$ cat config.mk
export PLATFORM = ihp-sg13g2
export DESIGN_NAME = alu_mp_sequencer_flat
export DESIGN_NICKNAME = d
export VERILOG_FILES = /design/src/rtl/alu_mp_if.sv /design/src/rtl/alu_mp_sequencer.sv /design/src/flat_wrapper.sv
export SDC_FILE = /design/constraint.sdc
export NUM_CORES = 1
export LEC_CHECK = 0
export BUFFER_PORTS_ARGS = -buffer_cell sg13g2_buf_4
export CORE_AREA = 20 20 127 208
export CTS_CLUSTER_SIZE = 5
export DETAILED_ROUTE_END_ITERATION = 16
export DIE_AREA = 0 0 147 228
export PLACE_DENSITY = 0.75
export SLEW_MARGIN = 20
export SYNTH_ARGS = -nofsm -noshare
export SYNTH_HDL_FRONTEND = slang
export SYNTH_SLANG_ARGS = --single-unit
$ cat constraint.sdc
create_clock -name clk -period 1.55 [get_ports clk]
set_input_delay 0.155 -clock clk [delete_from_list [all_inputs] [get_ports clk]]
set_output_delay 0.155 -clock clk [all_outputs]
set_load 0.03 [all_outputs]
$ cat src/rtl/alu_mp_if.sv
// alu_mp_if: request/result bus and ALU-side byte bus of the multi-precision sequencer (optional carry_in under ALU_MP_CARRY_IN_EN)
interface alu_mp_if #(parameter int WORDS = 4);
  localparam int W = 8 * WORDS;
  logic         start;
  logic [2:0]   op;
  logic [W-1:0] a_in;
  logic [W-1:0] b_in;
`ifdef ALU_MP_CARRY_IN_EN
  logic         carry_in;
`endif
  logic         busy;
  logic         done;
  logic [W-1:0] result;
  logic         carry_out;
  logic         zero;
  logic         sign;
  logic         overflow;
  logic [7:0]   alu_a;
  logic [7:0]   alu_b;
  logic         alu_cin;
  logic [2:0]   alu_op;
  logic [7:0]   alu_out;
  logic         alu_cout;
`ifdef ALU_MP_CARRY_IN_EN
  modport master (output start, op, a_in, b_in, carry_in, alu_out, alu_cout,
                  input busy, done, result, carry_out, zero, sign, overflow, alu_a, alu_b, alu_cin, alu_op);
  modport slave (input start, op, a_in, b_in, carry_in, alu_out, alu_cout,
                 output busy, done, result, carry_out, zero, sign, overflow, alu_a, alu_b, alu_cin, alu_op);
`else
  modport master (output start, op, a_in, b_in, alu_out, alu_cout,
                  input busy, done, result, carry_out, zero, sign, overflow, alu_a, alu_b, alu_cin, alu_op);
  modport slave (input start, op, a_in, b_in, alu_out, alu_cout,
                 output busy, done, result, carry_out, zero, sign, overflow, alu_a, alu_b, alu_cin, alu_op);
`endif
endinterface

$ cat src/rtl/alu_mp_sequencer.sv
// alu_mp_sequencer: drives an 8-bit ALU one byte per clock, LSB first, to build a WORDS-byte result and flags (optional byte-0 carry_in under ALU_MP_CARRY_IN_EN)
module alu_mp_sequencer #(
  parameter int WORDS = 4
) (
  input logic     clk,
  input logic     rst,
  alu_mp_if.slave bus
);
  localparam int W = 8 * WORDS;
  localparam int IW = $clog2(WORDS);
  localparam logic [2:0] OP_ADD = 3'b011;
  localparam logic [2:0] OP_SUB = 3'b111;
  typedef enum logic [1:0] {IDLE, RUN, DONE} state_t;
  state_t state_q, state_d;
  logic [W-1:0] a_q, b_q, res_q;
  logic [2:0] op_q;
  logic [IW-1:0] idx_q;
  logic c_q, nz_q, co_q, z_q, s_q, v_q;
  logic run, last, arith, accept, cin0;
  assign run = state_q == RUN;
  assign last = idx_q == IW'(WORDS - 1);
  assign arith = op_q == OP_ADD || op_q == OP_SUB;
  assign accept = state_q == IDLE && bus.start;
`ifdef ALU_MP_CARRY_IN_EN
  logic cin0_q;
  // byte-0 carry/borrow-in is captured together with the operands
  always_ff @(posedge clk)
    if (rst) cin0_q <= 1'b0;
    else if (accept) cin0_q <= bus.carry_in;
  assign cin0 = cin0_q;
`else
  assign cin0 = 1'b0;
`endif
  // state register
  always_ff @(posedge clk)
    if (rst) state_q <= IDLE;
    else state_q <= state_d;
  // IDLE -> RUN on start, RUN -> DONE after the last byte, DONE lasts one cycle
  always_comb begin
    state_d = state_q == IDLE ? (bus.start ? RUN : IDLE) :
              state_q == RUN  ? (last ? DONE : RUN) : IDLE;
  end
  // operand latch, per-byte capture and final flag evaluation
  always_ff @(posedge clk)
    if (rst) begin
      a_q   <= '0;
      b_q   <= '0;
      op_q  <= '0;
      idx_q <= '0;
      res_q <= '0;
      c_q   <= 1'b0;
      nz_q  <= 1'b0;
      co_q  <= 1'b0;
      z_q   <= 1'b0;
      s_q   <= 1'b0;
      v_q   <= 1'b0;
    end else if (accept) begin
      a_q   <= bus.a_in;
      b_q   <= bus.b_in;
      op_q  <= bus.op;
      idx_q <= '0;
      res_q <= '0;
      c_q   <= 1'b0;
      nz_q  <= 1'b0;
    end else if (run) begin
      res_q[8*idx_q +: 8] <= bus.alu_out;
      c_q   <= bus.alu_cout;
      nz_q  <= nz_q | (|bus.alu_out);
      idx_q <= idx_q + IW'(1);
      if (last) begin
        co_q <= arith & bus.alu_cout;
        z_q  <= ~(nz_q | (|bus.alu_out));
        s_q  <= bus.alu_out[7];
        v_q  <= op_q == OP_ADD ? (a_q[W-1] == b_q[W-1]) && (bus.alu_out[7] != a_q[W-1]) :
                op_q == OP_SUB ? (a_q[W-1] != b_q[W-1]) && (bus.alu_out[7] != a_q[W-1]) : 1'b0;
      end
    end
  // ALU drive while running; sub chains the inverted carry since the ALU flips Cin for Op[2]
  always_comb begin
    bus.busy      = run;
    bus.done      = state_q == DONE;
    bus.result    = res_q;
    bus.carry_out = co_q;
    bus.zero      = z_q;
    bus.sign      = s_q;
    bus.overflow  = v_q;
    bus.alu_a     = run ? a_q[8*idx_q +: 8] : 8'h00;
    bus.alu_b     = run ? b_q[8*idx_q +: 8] : 8'h00;
    bus.alu_op    = run ? op_q : 3'b000;
    bus.alu_cin   = !run          ? 1'b0 :
                    idx_q == '0   ? arith & cin0 :
                    op_q == OP_ADD ? c_q :
                    op_q == OP_SUB ? ~c_q : 1'b0;
  end
endmodule
$ cat src/flat_wrapper.sv
// flat-port wrapper written by rule: the top's interface ports become plain ports
module alu_mp_sequencer_flat 
#(
  parameter int WORDS = 4
)
  (clk, rst, bus_start, bus_op, bus_a_in, bus_b_in, bus_alu_out, bus_alu_cout, bus_busy, bus_done, bus_result, bus_carry_out, bus_zero, bus_sign, bus_overflow, bus_alu_a, bus_alu_b, bus_alu_cin, bus_alu_op);
  alu_mp_if #(.WORDS(WORDS)) bus_i ();
  input logic clk;
  input logic rst;
  input wire logic [$bits(bus_i.start)-1:0] bus_start;
  input wire logic [$bits(bus_i.op)-1:0] bus_op;
  input wire logic [$bits(bus_i.a_in)-1:0] bus_a_in;
  input wire logic [$bits(bus_i.b_in)-1:0] bus_b_in;
  input wire logic [$bits(bus_i.alu_out)-1:0] bus_alu_out;
  input wire logic [$bits(bus_i.alu_cout)-1:0] bus_alu_cout;
  output wire logic [$bits(bus_i.busy)-1:0] bus_busy;
  output wire logic [$bits(bus_i.done)-1:0] bus_done;
  output wire logic [$bits(bus_i.result)-1:0] bus_result;
  output wire logic [$bits(bus_i.carry_out)-1:0] bus_carry_out;
  output wire logic [$bits(bus_i.zero)-1:0] bus_zero;
  output wire logic [$bits(bus_i.sign)-1:0] bus_sign;
  output wire logic [$bits(bus_i.overflow)-1:0] bus_overflow;
  output wire logic [$bits(bus_i.alu_a)-1:0] bus_alu_a;
  output wire logic [$bits(bus_i.alu_b)-1:0] bus_alu_b;
  output wire logic [$bits(bus_i.alu_cin)-1:0] bus_alu_cin;
  output wire logic [$bits(bus_i.alu_op)-1:0] bus_alu_op;
  assign bus_i.start = bus_start;
  assign bus_i.op = bus_op;
  assign bus_i.a_in = bus_a_in;
  assign bus_i.b_in = bus_b_in;
  assign bus_i.alu_out = bus_alu_out;
  assign bus_i.alu_cout = bus_alu_cout;
  assign bus_busy = bus_i.busy;
  assign bus_done = bus_i.done;
  assign bus_result = bus_i.result;
  assign bus_carry_out = bus_i.carry_out;
  assign bus_zero = bus_i.zero;
  assign bus_sign = bus_i.sign;
  assign bus_overflow = bus_i.overflow;
  assign bus_alu_a = bus_i.alu_a;
  assign bus_alu_b = bus_i.alu_b;
  assign bus_alu_cin = bus_i.alu_cin;
  assign bus_alu_op = bus_i.alu_op;
  alu_mp_sequencer #(.WORDS(WORDS)) u_core (.clk(clk), .rst(rst), .bus(bus_i));
endmodule
==> flow_results.xml <==
<?xml version="1.0" encoding="UTF-8"?>
<metrics>
  <group name="layout">
    <metric name="final.fill_count" unit="">984</metric>
    <metric name="layout.cell_area.non_filler" unit="sq um">13200</metric>
    <metric name="final_cell_count_no_fill" unit="">825</metric>
    <metric name="final_common_cell" unit="">sg13g2_nand2_1</metric>
    <metric name="layout.nets" unit="">903</metric>
    <metric name="postLayoutCoreUtil" unit="%">66.7</metric>
    <metric name="drive_above_1_share" unit="%">22.1</metric>
    <metric name="num_antenna_cells" unit="">0</metric>
    <metric name="syn_to_final_growth" unit="%">36.1</metric>
    <metric name="mostFrequentLayoutCells" unit="">208 x sg13g2_nand2_1, 137 x sg13g2_buf_4, 109 x sg13g2_dfrbpq_1, 109 x sg13g2_tiehi, 89 x sg13g2_a21oi_1</metric>
  </group>
  <group name="sta">
    <metric name="report.final.setup_viol" unit="">0</metric>
    <metric name="period_needed" unit="ps">1430</metric>
    <metric name="fanout_violations" unit="">1</metric>
    <metric name="max_freq" unit="GHz">0.701</metric>
    <metric name="grt_setup_unrepaired" unit="">false</metric>
    <metric name="slew_headroom" unit="%">86.3</metric>
    <metric name="final_critical_path_share_of_the_clock_period" unit="%">92.1</metric>
    <metric name="worst-slew-pin-transition" unit="ps">343</metric>
    <metric name="tns" unit="ps">0</metric>
    <metric name="final_report_hold_violation_count" unit="">0</metric>
    <metric name="skew" unit="ps">5.21</metric>
    <metric name="drv_slew" unit="">0</metric>
  </group>
  <group name="placed_design">
    <metric name="dp_cells" unit="">795</metric>
    <metric name="portBuffers" unit="">136</metric>
    <metric name="routabilityCongestion" unit="">0.567</metric>
    <metric name="dp.final_hpwl" unit="mm">17.3</metric>
    <metric name="placement.cell_area" unit="sq um">12300</metric>
  </group>
  <group name="grt">
    <metric name="grt_pass1_vias" unit="">4656</metric>
    <metric name="global_route_wire_length_before_repair" unit="mm">32.5</metric>
    <metric name="globalRouteTotalUtil" unit="%">8.83</metric>
    <metric name="grt_start_max_net_pins" unit="">17</metric>
    <metric name="grt_antenna_before_repair" unit="">0</metric>
    <metric name="grt_overflow_total" unit="">0</metric>
  </group>
  <group name="drt">
    <metric name="vias" unit="">4420</metric>
    <metric name="dr_wl_metal3" unit="mm">8.80</metric>
    <metric name="drcViolationCount" unit="">0</metric>
    <metric name="drt_iter0_drc" unit="">218</metric>
    <metric name="avgViaCountPerCell" unit="">5.36</metric>
    <metric name="drt-wirelength-per-cell" unit="um">25.4</metric>
    <metric name="detail-route-antenna-nets" unit="">0</metric>
    <metric name="routed.top_layer" unit="">Metal4</metric>
    <metric name="drt_pass1_iterations" unit="">4</metric>
    <metric name="wl_metal2" unit="mm">11.2</metric>
    <metric name="totalWireLength" unit="mm">21.0</metric>
    <metric name="dr_wl_metal4" unit="um">973</metric>
  </group>
  <group name="synth">
    <metric name="yosys.cell_types.count" unit="">30</metric>
    <metric name="post_synth.cell_area_avg" unit="sq um">18.0</metric>
    <metric name="synthSimpleGateAreaFrac" unit="%">20.4</metric>
    <metric name="synth_seq_area_share" unit="%">55.2</metric>
    <metric name="top_area_cells_in_the_synthesized_netlist" unit="">sg13g2_dfrbpq_1 55%, sg13g2_nand2_1 16%, sg13g2_a21oi_1 8.3%</metric>
    <metric name="compound_cell_area_share_of_the_yosys_netlist" unit="%">11.0</metric>
    <metric name="post_synthesis_xor_xnor_area_fraction" unit="%">0.450</metric>
    <metric name="synth_comb_area_leader" unit="">simple AND/OR/NAND/NOR gates</metric>
    <metric name="synthesis.yosys.warnings" unit="">1</metric>
    <metric name="yosys-mux-area-fraction" unit="%">6.49</metric>
    <metric name="syn_inst" unit="">538</metric>
    <metric name="synth_largest_type_area_fraction" unit="%">55.2</metric>
    <metric name="synth_area" unit="sq um">9670</metric>
    <metric name="synth-seq-cells" unit="">109</metric>
    <metric name="synthFlopType" unit="">sg13g2_dfrbpq_1</metric>
    <metric name="synth.largest_area_cell" unit="">sg13g2_dfrbpq_1</metric>
  </group>
  <group name="die">
    <metric name="num_rows" unit="">49</metric>
    <metric name="die_w" unit="um">147</metric>
    <metric name="taps" unit="">0</metric>
    <metric name="height_of_the_die" unit="um">228</metric>
    <metric name="core_area" unit="sq um">19700</metric>
    <metric name="start_util" unit="%">49.0</metric>
    <metric name="dieArea" unit="sq um">33500</metric>
    <metric name="i_o_pin_count" unit="">137</metric>
  </group>
  <group name="run">
    <metric name="cap_violations" unit="">0</metric>
  </group>
  <group name="clock_tree">
    <metric name="cts.sinks" unit="">109</metric>
    <metric name="number_of_buffers_created_by_cts" unit="">17</metric>
    <metric name="max-clock-path-buffers" unit="">2</metric>
    <metric name="worstSkewPairLatency" unit="ps">300</metric>
    <metric name="clock_tree.root_cell" unit="">sg13g2_buf_8</metric>
    <metric name="cts.reportedPaths.clkPinSlew" unit="ps">30</metric>
    <metric name="cts_tree" unit="">built</metric>
    <metric name="cts_htree_levels" unit="">4</metric>
  </group>
  <group name="critical_path">
    <metric name="worstPathCellList" unit="">buf_1, mux4_1, and2_1, buf_4</metric>
    <metric name="start_kind" unit="">register</metric>
    <metric name="rr_worst_depth" unit="">6</metric>
    <metric name="critPathCaptureType" unit="">output pin</metric>
    <metric name="critical_path_cell_count" unit="">4</metric>
    <metric name="worstPathArrival" unit="ps">1270</metric>
    <metric name="crit_path_max_fo" unit="">6</metric>
    <metric name="timing.critical_path.slowest_cell_delay" unit="ps">300</metric>
    <metric name="criticalPathCategory" unit="">reg -&gt; out</metric>
    <metric name="crit_required" unit="ps">1390</metric>
    <metric name="critical_path.top_delay_family" unit="">buffers and inverters</metric>
    <metric name="cpMaxStageDelayCell" unit="">sg13g2_mux4_1</metric>
    <metric name="cp_num_buf_inv" unit="">2</metric>
  </group>
  <group name="power">
    <metric name="leakage" unit="nW">499</metric>
    <metric name="portion_of_total_power_attributed_to_combinational_logic" unit="%">8.2</metric>
    <metric name="power-per-cell-area" unit="nW/um^2">524</metric>
    <metric name="share_clk_of_total_power" unit="%">33.8</metric>
    <metric name="design_power_total" unit="mW">6.89</metric>
    <metric name="internal_power" unit="mW">5.78</metric>
    <metric name="switching_share" unit="%">16.1</metric>
    <metric name="vdd.ir_drop.worst" unit="V">0.00781</metric>
    <metric name="power.share.sequential" unit="%">58.0</metric>
    <metric name="total_switching_power" unit="mW">1.11</metric>
  </group>
  <group name="worst_hold_path">
    <metric name="hold-path-cell-count" unit="">2</metric>
    <metric name="min-delay-path-class" unit="">in -&gt; reg</metric>
  </group>
  <group name="outcome">
    <metric name="status" unit="">finished, violations left</metric>
    <metric name="failed_checks" unit="">fanout limit</metric>
  </group>
</metrics>
metrics by stage:
stage / setup slack, ps / hold slack (ps)
2_1_floorplan: 618 / 256
4_1_cts: 10.1 / 1.19
5_1_grt: 32.5 / 1.82
6_report: 123 / 22.1
3_5_place_dp: 306 / 291
3_3_place_gp: 405 / 287
kinds of logic after synthesis:
kind of cell,after synthesis
buffers and inverters,46
other,1
and+or+nand+nor,255
xor gates and xnor gates,3
AOI/OAI and AO/OA,107
muxes,17
DFF,109
timing repair:
action,in CTS,in global routing
gates resized for setup,0,1
hold buffers,6,2
setup buffers,0,2
endpoints found under the hold margin,6,2
endpoints found under the setup margin,0,5
sequential cells by signal (all words and copies together) (netlist names):
register	cells
u_core.c_q	1
u_core.idx_q	2
u_core.bus.sign	1
u_core.bus.carry_out	1
u_core.nz_q	1
u_core.state_q	2
u_core.a_q	32
u_core.bus.result	32
u_core.bus.overflow	1
u_core.b_q	32
u_core.bus.zero	1
u_core.op_q	3
routing by layer:
metal | GRT usage (%) | vias up
Metal1 | - | 2339
Metal2 | 23.8 | 1969
Metal5 | 0 | -
Metal3 | 12.7 | 112
Metal4 | 0.332 | 0
synthesized netlist by cell type, types with 5 or more instances:
master             n
sg13g2_buf_1       9
sg13g2_dfrbpq_1  109
sg13g2_nand2_1   208
sg13g2_buf_2      14
sg13g2_nor2_1      5
sg13g2_mux4_1     16
sg13g2_a21oi_1    89
sg13g2_buf_4       7
sg13g2_buf_8      13
sg13g2_a21oi_2    16
sg13g2_and2_1     20
path summary, 6_finish.rpt:
| kind | start | to | slack [ps] |
|---|---|---|---|
| min reg2reg | u_core.a_q[13] | u_core.a_q[13] | 300 |
| max | u_core.idx_q[0] | bus_alu_b[5] | 120 |
| max reg2reg | u_core.state_q[1] | u_core.bus.result[20] | 320 |
| min | rst | u_core.b_q[29] | 20 |
final cells by class:
class,instances,area [sq um],area share (%)
Sequential cell,109,5340,40.6
Multi-Input combinational cell,382,3700,28.1
Timing Repair Buffer,202,2540,19.3
Tie cell,109,791,6.01
Clock buffer,17,749,5.69
Inverter,3,21.8,0.165
Clock inverter,3,16.3,0.124
power groups by stage:
stage               clock network [mW]  registers [mW]  logic, mW
floorplan                            0            4.02      0.350
global placement                     0            4.03      0.536
detailed placement                   0            4.03      0.545
CTS                               2.37            4.00      0.558
global route                      2.46            4.00      0.622
finish                            2.33            4.00      0.567
Note: power is estimated with default switching activity, not from simulation.
